`src/rtl/uart_arb_pkg.sv`:
```
// uart_arb_pkg
// Shared definitions for the UART transmit arbiter:
//   - FSM state encoding (UART_ARB_IDLE / SEND / HOLD) and state bus width
//   - requester count, requester index width and counter widths
//   - fixed requester IDs (CPU bus slave, debug monitor, boot loader, spare)
//   - onehot_to_idx helper used to turn a one-hot grant into an index
package uart_arb_pkg;

  localparam int UART_ARB_REQ_NUM = 4;
  localparam int UART_ARB_IDX_W   = 2;
  localparam int UART_ARB_STATE_W = 2;
  localparam int UART_ARB_CNT_W   = 8;
  localparam int UART_ARB_STAT_W  = 16;

  localparam logic [UART_ARB_IDX_W-1:0] UART_ARB_ID_CPU   = 2'd0;
  localparam logic [UART_ARB_IDX_W-1:0] UART_ARB_ID_DBG   = 2'd1;
  localparam logic [UART_ARB_IDX_W-1:0] UART_ARB_ID_BOOT  = 2'd2;
  localparam logic [UART_ARB_IDX_W-1:0] UART_ARB_ID_SPARE = 2'd3;

  typedef enum logic [UART_ARB_STATE_W-1:0] {
    UART_ARB_IDLE = 2'd0,
    UART_ARB_SEND = 2'd1,
    UART_ARB_HOLD = 2'd2
  } uart_arb_state_e;

  // Index of the set bit of a one-hot vector (0 when the vector is empty).
  function automatic logic [UART_ARB_IDX_W-1:0] onehot_to_idx(
    input logic [UART_ARB_REQ_NUM-1:0] oh
  );
    logic [UART_ARB_IDX_W-1:0] idx;
    idx = '0;
    for (int i = 0; i < UART_ARB_REQ_NUM; i++) begin
      if (oh[i]) idx = UART_ARB_IDX_W'(i);
    end
    return idx;
  endfunction

endpackage

```
`src/rtl/uart_arb_rr_pick.sv`:
```
// uart_arb_rr_pick
// Combinational round-robin picker. Scans the request vector starting at
// rr_ptr_i and wrapping around; the first set request wins.
// Ports:
//   req_i     [3:0]  pending requests
//   rr_ptr_i  [1:0]  highest-priority requester for this pick
//   winner_o  [3:0]  one-hot winner (0 when no request)
//   valid_o          at least one request is pending
module uart_arb_rr_pick
  import uart_arb_pkg::*;
(
  input  logic [UART_ARB_REQ_NUM-1:0] req_i,
  input  logic [UART_ARB_IDX_W-1:0]   rr_ptr_i,
  output logic [UART_ARB_REQ_NUM-1:0] winner_o,
  output logic                        valid_o
);

  logic [UART_ARB_IDX_W-1:0] idx;

  always_comb begin
    winner_o = '0;
    valid_o  = 1'b0;
    idx      = '0;
    for (int i = 0; i < UART_ARB_REQ_NUM; i++) begin
      // Index arithmetic wraps naturally because REQ_NUM is a power of two.
      idx = rr_ptr_i + UART_ARB_IDX_W'(i);
      if (!valid_o && req_i[idx]) begin
        winner_o[idx] = 1'b1;
        valid_o       = 1'b1;
      end
    end
  end

endmodule

```
`src/rtl/uart_tx_arbiter.sv`:
```
// uart_tx_arbiter
// Shares one uart_tx between four byte sources. Round-robin at byte
// granularity; a requester holding lock keeps ownership across bytes so
// multi-byte messages are not interleaved. Ownership is force-released after
// MAX_BURST bytes or after HOLD_TIMEOUT idle cycles in HOLD.
//
// Handshake: requester i raises req[i] with its byte on data[8i+7:8i] and
// holds both until ack[i] pulses for one cycle; the byte is transferred in
// that cycle. After ack it either drops req[i] or presents the next byte
// before the following tx_end. tx_start pulses with ack and tx_data stays
// stable until the next tx_start; tx_end closes the byte in flight.
//
// Ports:
//   clk, reset          clock, asynchronous active-high reset
//   req, lock   [3:0]   per-requester request / keep-ownership
//   data        [31:0]  per-requester byte, requester i at [8i+7:8i]
//   ack, gnt    [3:0]   accept pulse / one-hot current owner
//   tx_start, tx_data   start pulse and byte to uart_tx
//   tx_busy, tx_end     uart_tx status and completion pulse
//   stat_cnt, stat_to   byte counters / timeout flags (UART_ARB_STAT_EN only)
//   dbg_state, dbg_rr_ptr  FSM state and round-robin pointer for observation
//
// Build option: define UART_ARB_STAT_EN to add the statistics outputs.
module uart_tx_arbiter
  import uart_arb_pkg::*;
#(
  parameter int REQ_NUM      = UART_ARB_REQ_NUM,
  parameter int MAX_BURST    = 16,
  parameter int HOLD_TIMEOUT = 64
) (
  input  logic                        clk,
  input  logic                        reset,
  input  logic [REQ_NUM-1:0]          req,
  input  logic [REQ_NUM-1:0]          lock,
  input  logic [8*REQ_NUM-1:0]        data,
  output logic [REQ_NUM-1:0]          ack,
  output logic [REQ_NUM-1:0]          gnt,
  output logic                        tx_start,
  output logic [7:0]                  tx_data,
  input  logic                        tx_busy,
  input  logic                        tx_end,
`ifdef UART_ARB_STAT_EN
  output logic [16*REQ_NUM-1:0]       stat_cnt,
  output logic [REQ_NUM-1:0]          stat_to,
`endif
  output logic [UART_ARB_STATE_W-1:0] dbg_state,
  output logic [UART_ARB_IDX_W-1:0]   dbg_rr_ptr
);

  uart_arb_state_e             state_q, state_d;
  logic [UART_ARB_IDX_W-1:0]   owner_q, owner_d;
  logic [UART_ARB_IDX_W-1:0]   rr_ptr_q, rr_ptr_d;
  logic [UART_ARB_CNT_W-1:0]   burst_cnt_q, burst_cnt_d;
  logic [UART_ARB_CNT_W-1:0]   hold_timer_q, hold_timer_d;
  logic [REQ_NUM-1:0]          gnt_q, gnt_d;
  logic [REQ_NUM-1:0]          ack_q, ack_d;
  logic                        tx_start_q, tx_start_d;
  logic [7:0]                  tx_data_q, tx_data_d;

  logic [REQ_NUM-1:0]          pick_oh;
  logic                        pick_valid;
  logic [UART_ARB_IDX_W-1:0]   pick_idx;

  uart_arb_rr_pick u_pick (
    .req_i    (req),
    .rr_ptr_i (rr_ptr_q),
    .winner_o (pick_oh),
    .valid_o  (pick_valid)
  );

  assign pick_idx = onehot_to_idx(pick_oh);

  // Decoded events. Only the owner's req/lock matter outside IDLE.
  logic below_cap, hold_expired;
  logic grant_idle, grant_hold, enter_hold, release_send, release_hold;
  logic timeout_rel;

  assign below_cap    = burst_cnt_q < UART_ARB_CNT_W'(MAX_BURST - 1);
  assign hold_expired = hold_timer_q == UART_ARB_CNT_W'(HOLD_TIMEOUT - 1);

  assign grant_idle   = (state_q == UART_ARB_IDLE) && pick_valid && !tx_busy;
  assign grant_hold   = (state_q == UART_ARB_HOLD) && req[owner_q];
  assign enter_hold   = (state_q == UART_ARB_SEND) && tx_end && lock[owner_q] && below_cap;
  assign release_send = (state_q == UART_ARB_SEND) && tx_end && !(lock[owner_q] && below_cap);
  assign release_hold = (state_q == UART_ARB_HOLD) && !req[owner_q]
                        && (!lock[owner_q] || hold_expired);
  // Release caused purely by the hold timer (owner still wanted the lock).
  assign timeout_rel  = (state_q == UART_ARB_HOLD) && !req[owner_q]
                        && lock[owner_q] && hold_expired;

  // State register (plus all registered datapath and outputs).
  always_ff @(posedge clk or posedge reset) begin
    if (reset) begin
      state_q      <= UART_ARB_IDLE;
      owner_q      <= '0;
      rr_ptr_q     <= '0;
      burst_cnt_q  <= '0;
      hold_timer_q <= '0;
      gnt_q        <= '0;
      ack_q        <= '0;
      tx_start_q   <= 1'b0;
      tx_data_q    <= 8'h00;
    end else begin
      state_q      <= state_d;
      owner_q      <= owner_d;
      rr_ptr_q     <= rr_ptr_d;
      burst_cnt_q  <= burst_cnt_d;
      hold_timer_q <= hold_timer_d;
      gnt_q        <= gnt_d;
      ack_q        <= ack_d;
      tx_start_q   <= tx_start_d;
      tx_data_q    <= tx_data_d;
    end
  end

  // Next-state logic.
  always_comb begin
    state_d = state_q;
    case (state_q)
      UART_ARB_IDLE: if (grant_idle) state_d = UART_ARB_SEND;
      UART_ARB_SEND: begin
        if (enter_hold)        state_d = UART_ARB_HOLD;
        else if (release_send) state_d = UART_ARB_IDLE;
      end
      UART_ARB_HOLD: begin
        if (grant_hold)        state_d = UART_ARB_SEND;
        else if (release_hold) state_d = UART_ARB_IDLE;
      end
      default:                 state_d = UART_ARB_IDLE;
    endcase
  end

  // Output / datapath logic. ack and tx_start are pulses, so they default low.
  always_comb begin
    owner_d      = owner_q;
    rr_ptr_d     = rr_ptr_q;
    burst_cnt_d  = burst_cnt_q;
    hold_timer_d = hold_timer_q;
    gnt_d        = gnt_q;
    ack_d        = '0;
    tx_start_d   = 1'b0;
    tx_data_d    = tx_data_q;
    if (grant_idle) begin
      owner_d     = pick_idx;
      gnt_d       = pick_oh;
      ack_d       = pick_oh;
      tx_start_d  = 1'b1;
      tx_data_d   = data[{pick_idx, 3'b000} +: 8];
      burst_cnt_d = '0;
    end else if (grant_hold) begin
      ack_d       = gnt_q;
      tx_start_d  = 1'b1;
      tx_data_d   = data[{owner_q, 3'b000} +: 8];
      burst_cnt_d = burst_cnt_q + 8'd1;
    end else if (enter_hold) begin
      hold_timer_d = '0;
    end else if (release_send || release_hold) begin
      gnt_d    = '0;
      rr_ptr_d = owner_q + 1'b1;
    end else if (state_q == UART_ARB_HOLD) begin
      hold_timer_d = hold_timer_q + 8'd1;
    end
  end

  assign ack        = ack_q;
  assign gnt        = gnt_q;
  assign tx_start   = tx_start_q;
  assign tx_data    = tx_data_q;
  assign dbg_state  = state_q;
  assign dbg_rr_ptr = rr_ptr_q;

`ifdef UART_ARB_STAT_EN
  logic [REQ_NUM-1:0][UART_ARB_STAT_W-1:0] stat_cnt_q;
  logic [REQ_NUM-1:0]                      stat_to_q;

  // Counters saturate at all-ones; timeout flags are sticky until reset.
  always_ff @(posedge clk or posedge reset) begin
    if (reset) begin
      stat_cnt_q <= '0;
      stat_to_q  <= '0;
    end else begin
      for (int i = 0; i < REQ_NUM; i++) begin
        if (ack_d[i] && (stat_cnt_q[i] != 16'hFFFF)) begin
          stat_cnt_q[i] <= stat_cnt_q[i] + 16'd1;
        end
      end
      if (timeout_rel) stat_to_q[owner_q] <= 1'b1;
    end
  end

  assign stat_cnt = stat_cnt_q;
  assign stat_to  = stat_to_q;
`else
  // Timeout decode only feeds the statistics block.
  logic unused_timeout_rel;
  assign unused_timeout_rel = timeout_rel;
`endif

endmodule

```
`config.mk`:
```
export PLATFORM = ihp-sg13g2
export DESIGN_NAME = uart_tx_arbiter
export DESIGN_NICKNAME = d
export VERILOG_FILES = /design/src/rtl/uart_arb_pkg.sv /design/src/rtl/uart_arb_rr_pick.sv /design/src/rtl/uart_tx_arbiter.sv
export SDC_FILE = /design/constraint.sdc
export NUM_CORES = 1
export LEC_CHECK = 0
export ABC_AREA = 1
export BUFFER_PORTS_ARGS = -buffer_cell sg13g2_buf_2
export CORE_UTILIZATION = 30
export CTS_BUF_LIST = sg13g2_buf_4
export CTS_CLUSTER_SIZE = 8
export DETAILED_ROUTE_END_ITERATION = 10
export PLACE_DENSITY = 0.55
export SYNTH_ARGS = -nofsm -noshare
export SYNTH_HDL_FRONTEND = slang
export SYNTH_SLANG_ARGS = --single-unit
```
`constraint.sdc`:
```
create_clock -name clk -period 4 [get_ports clk]
set_clock_uncertainty 0.2 [all_clocks]
set_input_delay 1.2 -clock clk [delete_from_list [all_inputs] [get_ports clk]]
set_output_delay 1.2 -clock clk [all_outputs]
set_load 0.02 [all_outputs]
```
==> metrics.md, run 1 <==
| Metric | Value |
|---|---|
| Number of setup buffers added after CTS | 0 |
| Warnings from Yosys | 1 |
| Num CTS Buffers | 9 |
| Worst-path clk slew | approximately 0.040 ns |
| Cell Area, Synth | about 5000 um2 |
| Vias in the first global route | about 3100 |
| Setup TNS | 0 ns |
| R2R setup slack | approximately 1.7 ns |
| TritonCTS clock tree | built |
| Cts hold-fix bufs | 0 |
| Initial Util | 0.3060 |
| Setup violations, final | 0 |
| Layout cell share with drive strength beyond 1 | 0.1922 |
| Register area share after synthesis | 0.3721 |
| Mean area per synthesized cell | 12.00 um2 |
| Clock latency on the worst-skew pair | roughly 0.22 ns |
| Worst setup EP type | flip-flop |
| Initial antenna violation count | 0 |
| R2R Path End | tx_data[5]$_DFFE_PP0P_ |
| HP Class | flip-flop to flip-flop |
| Post-synth cell types | 30 |
| Data arrival, critical path | about 2.7 ns |
| Max-fanout violation count | 0 |
| Max-capacitance violation count | 0 |
| Die Wd | around 170 um |
| Taps Inserted | 0 |
| Final Util | 0.3490 |
| Ports | 65 |
| Routed wire length | between 10 and 15 mm |
| GRT Overall Usage | 0.05845 |
| Final hold vios | 0 |
| Clock share of power | 0.084 |
| Fmax | 357.3 MHz |
| Rel. slew slack | 0.8449 |
| LEAKAGE | between 0.6 and 0.7 uW |
| Leading cell types in the layout, fill and taps excluded | nand2_1, inv_1, buf_2 |
| DR WL Metal3 | between 5 and 6 mm |
| P_int | about 1200 uW |
| First-pass GRT wire length | between 15 and 20 mm |
| Fin nets | 560 |
| Yosys top cell by area | dfrbpq_1 |
| Clock Tree Root | buf_4 |
| CORE AREA | roughly 17000 um2 |
| WS Path Type | input port to flip-flop |
| Final min period | 2.798 ns |
| Antenna-violating nets left | 0 |
| DIE HEIGHT | ~170 um |
| Share of power burned in registers | 0.394 |
| Post-Syn Nets | approximately 470 |
| Req. time, crit path | around 3.9 ns |
| DR vias | approximately 3000 |
| Worst Path Max Fanout | 8 |
| GP Congestion | 0.5828 |
| Commonest non-fill, non-tap cell in the layout | nand2_1 |
| CP Launch Type | input port |
| Metal4 routed WL | around 130 um |
| Clock sink count | 39 |
| 1st-pass router iterations | 6 |
| Clock tree buffer depth | 2 |
| Combinational share of power | 0.522 |
| Top routing layer in use | Metal4 |
| DRT Metal2 WL | 5.548 mm |
| Synth top area cells | dfrbpq_1, nand2_1, inv_1 |
| RR Startpoint | dbg_rr_ptr[0]$_DFFE_PP0P_ |
| Crit share post-route | 0.6996 |
| Final Max Slew Viols | 0 |
| Row cnt | 34 |
| Worst VDD drop | 4.534 mV |
| R2R cell count | 16 |
| CTS H-tree depth | 3 |
| Routed len/inst | 22.65 um |
| Post-synth top area share | 0.3721 |
| RSZ-0062 raised after global routing | no |
| Post-CTS Resized | 0 |
| Pin count of the biggest net entering global routing | 9 |
| Hold_ws | roughly 0.09 ns |
| Sw Ratio | 0.4184 |
| Total gr overflow | 0 |
| I/O Buffers | 64 |
| Vias per cell | 5.689 |
| ANT cells | 0 |
| Flops & latches, synth | 39 |
| Switching power | about 840 uW |
| Outcome | completed |
| Die area | around 27000 um2 |
| Pwr Density | 342.4 nW/um2 |
| Number of remaining DRC errors | 0 |
| HPWL Detailed | slightly below 10 mm |
| Worst slew pin tran | approximately 0.4 ns |
| Crit path capture | tx_data[5]$_DFFE_PP0P_ |
| Crit path from | req[0] |
| Gate Count Post-Synth | 428 |
| Iter 0 DRT Violations | 150 |
| Area grow syn2layout | 14.06% |
sequential cells by signal, indices dropped and copies added (netlist names):
signal        count
ack               4
gnt               4
hold_timer_q      8
dbg_state         2
tx_start          1
tx_data           8
dbg_rr_ptr        2
burst_cnt_q       8
owner_q           2
stage by stage:
step	area, um2	cells	total power (uW)	setup WS [ns]
floorplan	5135	428	1589	1.478
finish	5857	515	2005	1.202
CTS	5857	515	2014	1.235
detailed placement	5721	505	1846	0.9814
global route	5857	515	2175	1.033
global placement	5721	505	1828	1.037
worst min-delay path by stage:
stage | to | depth (start not counted) | startpoint | slack (ns)
6_report | tx_data[7]$_DFFE_PP0P_ | 2 | tx_data[7]$_DFFE_PP0P_ | 0.09
5_1_grt | hold_timer_q[5]$_DFFE_PP0P_ | 2 | hold_timer_q[5]$_DFFE_PP0P_ | 0.11
4_1_cts | tx_data[7]$_DFFE_PP0P_ | 2 | tx_data[7]$_DFFE_PP0P_ | 0.1
3_5_place_dp | tx_data[7]$_DFFE_PP0P_ | 2 | tx_data[7]$_DFFE_PP0P_ | 0.09
3_3_place_gp | tx_data[0]$_DFFE_PP0P_ | 2 | tx_data[0]$_DFFE_PP0P_ | 0.09
2_1_floorplan | hold_timer_q[5]$_DFFE_PP0P_ | 2 | hold_timer_q[5]$_DFFE_PP0P_ | 0.07
critical path, stage by stage:
cell     delay (ns)
buf_2          0.07
nand2_1        0.05
nand2_1        0.07
inv_1          0.04
o21ai_1        0.18
nand3_1        0.23
nor2b_1        0.11
nor2_2         0.08
buf_1          0.15
buf_1          0.17
nor2b_1        0.08
nor2_1         0.05
a21oi_1        0.08
nand2_1        0.06
nand2_1        0.04
nand2_1        0.05
cells in the mapped netlist:
| cell type | n |
|---|---|
| nor4_1 | 1 |
| nor3_2 | 1 |
| nand3_1 | 35 |
| buf_2 | 3 |
| a21oi_1 | 14 |
| buf_4 | 2 |
| dfrbpq_1 | 39 |
| and3_1 | 2 |
| buf_8 | 2 |
| a22oi_1 | 16 |
| xor2_1 | 2 |
| nor2b_2 | 4 |
| inv_1 | 68 |
| nor3_1 | 12 |
| nor2b_1 | 11 |
| nor2_2 | 7 |
| a221oi_1 | 1 |
| o21ai_1 | 31 |
| nand2b_1 | 3 |
| buf_1 | 3 |
| nand2_1 | 107 |
| inv_2 | 2 |
| a21o_1 | 1 |
| inv_8 | 2 |
| nand3b_1 | 1 |
| nand4_1 | 3 |
| xnor2_1 | 2 |
| nand2_2 | 9 |
| nor2_1 | 43 |
| buf_16 | 1 |
metal layers:
metal,vias to the layer above,GRT usage
Metal1,1567,-
Metal2,1330,0.1349
Metal3,33,0.1021
Metal4,0,0
Metal5,-,0
power groups by stage:
| stage | Combinational, uW | Sequential (uW) | Clock, uW |
|---|---|---|---|
| floorplan | 767 | 822 | 0 |
| global placement | 1030 | 797 | 0 |
| detailed placement | 1050 | 798 | 0 |
| CTS | 1050 | 794 | 173 |
| global route | 1180 | 804 | 190 |
| finish | 1050 | 790 | 168 |
kinds of logic (layout without fill, tap and decap cells):
kind of cell | count (synthesis) | after routing | synth area share
buffers and inverters | 83 | 170 | 0.1152
flip-flops | 39 | 39 | 0.3721
XOR/XNOR | 4 | 4 | 0.01131
AND/OR/NAND/NOR | 239 | 239 | 0.3827
AO/OA/AOI/OAI | 63 | 63 | 0.1186
layout make-up:
class                           instances  area, um2
Clock buffer                            9      130.6
Inverter                               72      420.9
Timing Repair Buffer                   88      756.6
Multi-Input combinational cell        306       2633
Clock inverter                          1      5.443
Sequential cell                        39       1911
Fill cell                            1160      10920
No activity file was read; power rests on OpenSTA's default activity.
==> inputs of run 2 (changes only) <==
Clock period 4 ns to 2.9 ns, I/O delays scaled along.
==> metrics.md, run 2 (synthesis gave the netlist of run 1 again) <==
| Metric | Value |
|---|---|
| Clock Tree Root | buf_4 |
| R2R setup slack | ~0.70 ns |
| Num CTS Buffers | 9 |
| Initial antenna violation count | 0 |
| ANT cells | 0 |
| First-pass GRT wire length | 18.37 mm |
| RSZ-0062 raised after global routing | no |
| GRT Overall Usage | 0.05824 |
| Iter 0 DRT Violations | 152 |
| LEAKAGE | about 0.7 uW |
| Post-CTS Resized | 0 |
| DR vias | around 2900 |
| Data arrival, critical path | between 2 and 2.5 ns |
| Die area | around 27000 um2 |
| Routed wire length | roughly 12 mm |
| CTS H-tree depth | 3 |
| Area after DPL | approximately 5700 um2 |
| Row cnt | 34 |
| I/O Buffers | 64 |
| Initial Util | 0.3060 |
| CP Launch Type | input port |
| Cts hold-fix bufs | 0 |
| Vias per cell | 5.607 |
| Clock sink count | 39 |
| Crit share post-route | 0.8291 |
| Fmax | 415.9 MHz |
| Commonest non-fill, non-tap cell in the layout | nand2_1 |
| HP Class | flip-flop to flip-flop |
| Worst setup EP type | flip-flop |
| Worst VDD drop | 12.71 mV |
| Routed len/inst | 22.35 um |
| Design Area, Final | 5862 um2 |
| CORE AREA | ~17000 um2 |
| Number of remaining DRC errors | 0 |
| Pin count of the biggest net entering global routing | 9 |
| Leading cell types in the layout, fill and taps excluded | nand2_1, inv_1, buf_2 |
| Layout cell share with drive strength beyond 1 | 0.1899 |
| Clock tree buffer depth | 2 |
| Setup TNS | 0 ns |
| Worst slew pin tran | approximately 0.37 ns |
| Rel. slew slack | 0.8527 |
| Taps Inserted | 0 |
| Req. time, crit path | about 2.8 ns |
| Max-capacitance violation count | 0 |
| Die Wd | between 150 and 200 um |
| Ports | 65 |
| Max-fanout violation count | 0 |
| Vias in the first global route | about 3100 |
| 1st-pass router iterations | 4 |
| Final hold vios | 0 |
| Fin nets | between 500 and 600 |
| HPWL Detailed | 9.535 mm |
| Setup violations, final | 0 |
| GP Congestion | about 0.57 |
| Final min period | between 2 and 2.5 ns |
| Outcome | completed |
| DIE HEIGHT | between 150 and 200 um |
| Total gr overflow | 0 |
| WS Path Type | input port to flip-flop |
| Number of setup buffers added after CTS | 0 |
| Area grow syn2layout | 14.17% |
| Pwr Density | between 400 and 500 nW/um2 |
| Worst Path Max Fanout | 8 |
| Antenna-violating nets left | 0 |
| Worst-path clk slew | ~0.04 ns |
| Final Max Slew Viols | 0 |
| TritonCTS clock tree | built |
| Clock latency on the worst-skew pair | 0.22 ns |
==> run 2: path summary, 6_finish.rpt <==
| kind | startpoint | to | cells past startpoint |
|---|---|---|---|
| min | tx_data[1]$_DFFE_PP0P_ | tx_data[1]$_DFFE_PP0P_ | 2 |
| max reg2reg | dbg_rr_ptr[0]$_DFFE_PP0P_ | tx_data[4]$_DFFE_PP0P_ | 16 |
| max in group asynchronous | reset | ack[2]$_DFF_PP0_ | 4 |
| min in group asynchronous | reset | burst_cnt_q[5]$_DFFE_PP0P_ | 2 |
| max | req[2] | tx_data[4]$_DFFE_PP0P_ | 16 |
| min reg2reg | tx_data[1]$_DFFE_PP0P_ | tx_data[1]$_DFFE_PP0P_ | 2 |
==> run 2: routing by layer <==
layer   track usage  wire length [um]
Metal5            0                 0
Metal4            0               217
Metal3       0.1041              5942
Metal2       0.1313              5374
==> run 2: per-stage QoR <==
step,instances,total power (uW),hold slack (ns),util,setup slack [ns]
4_1_cts,516,2790,0.1003,0.3494,0.5083
6_report,516,2764,0.09666,0.3494,0.4955
3_5_place_dp,506,2552,0.09195,0.3413,0.2493
2_1_floorplan,428,2192,0.07384,-,0.7083
5_1_grt,516,3003,0.1163,0.3494,0.3272
3_3_place_gp,506,2542,0.08818,0.3413,0.2806
==> run 2: where the power goes <==
group	switching, uW	total [uW]	internal (uW)
combinational	952	1450	493
sequential	87.2	1090	1000
clock	115	231	115
==> run 2: cell type report <==
class | instances | area, um2
Inverter | 72 | 420.9
Sequential cell | 39 | 1911
Clock inverter | 1 | 5.443
Fill cell | 1151 | 10920
Multi-Input combinational cell | 306 | 2633
Timing Repair Buffer | 89 | 762.0
Clock buffer | 9 | 130.6
==> run 2: critical path, stage by stage <==
cell,delay (ns)
buf_2,0.08
nand2_1,0.05
nand2_2,0.06
nand2_1,0.05
nand2_2,0.08
nor2_2,0.12
nand3_1,0.20
nor2_2,0.11
nor2_2,0.09
nand2_2,0.10
buf_1,0.18
nor2_1,0.06
a21oi_1,0.07
nand2_1,0.06
nand2_1,0.08
nand2_1,0.05
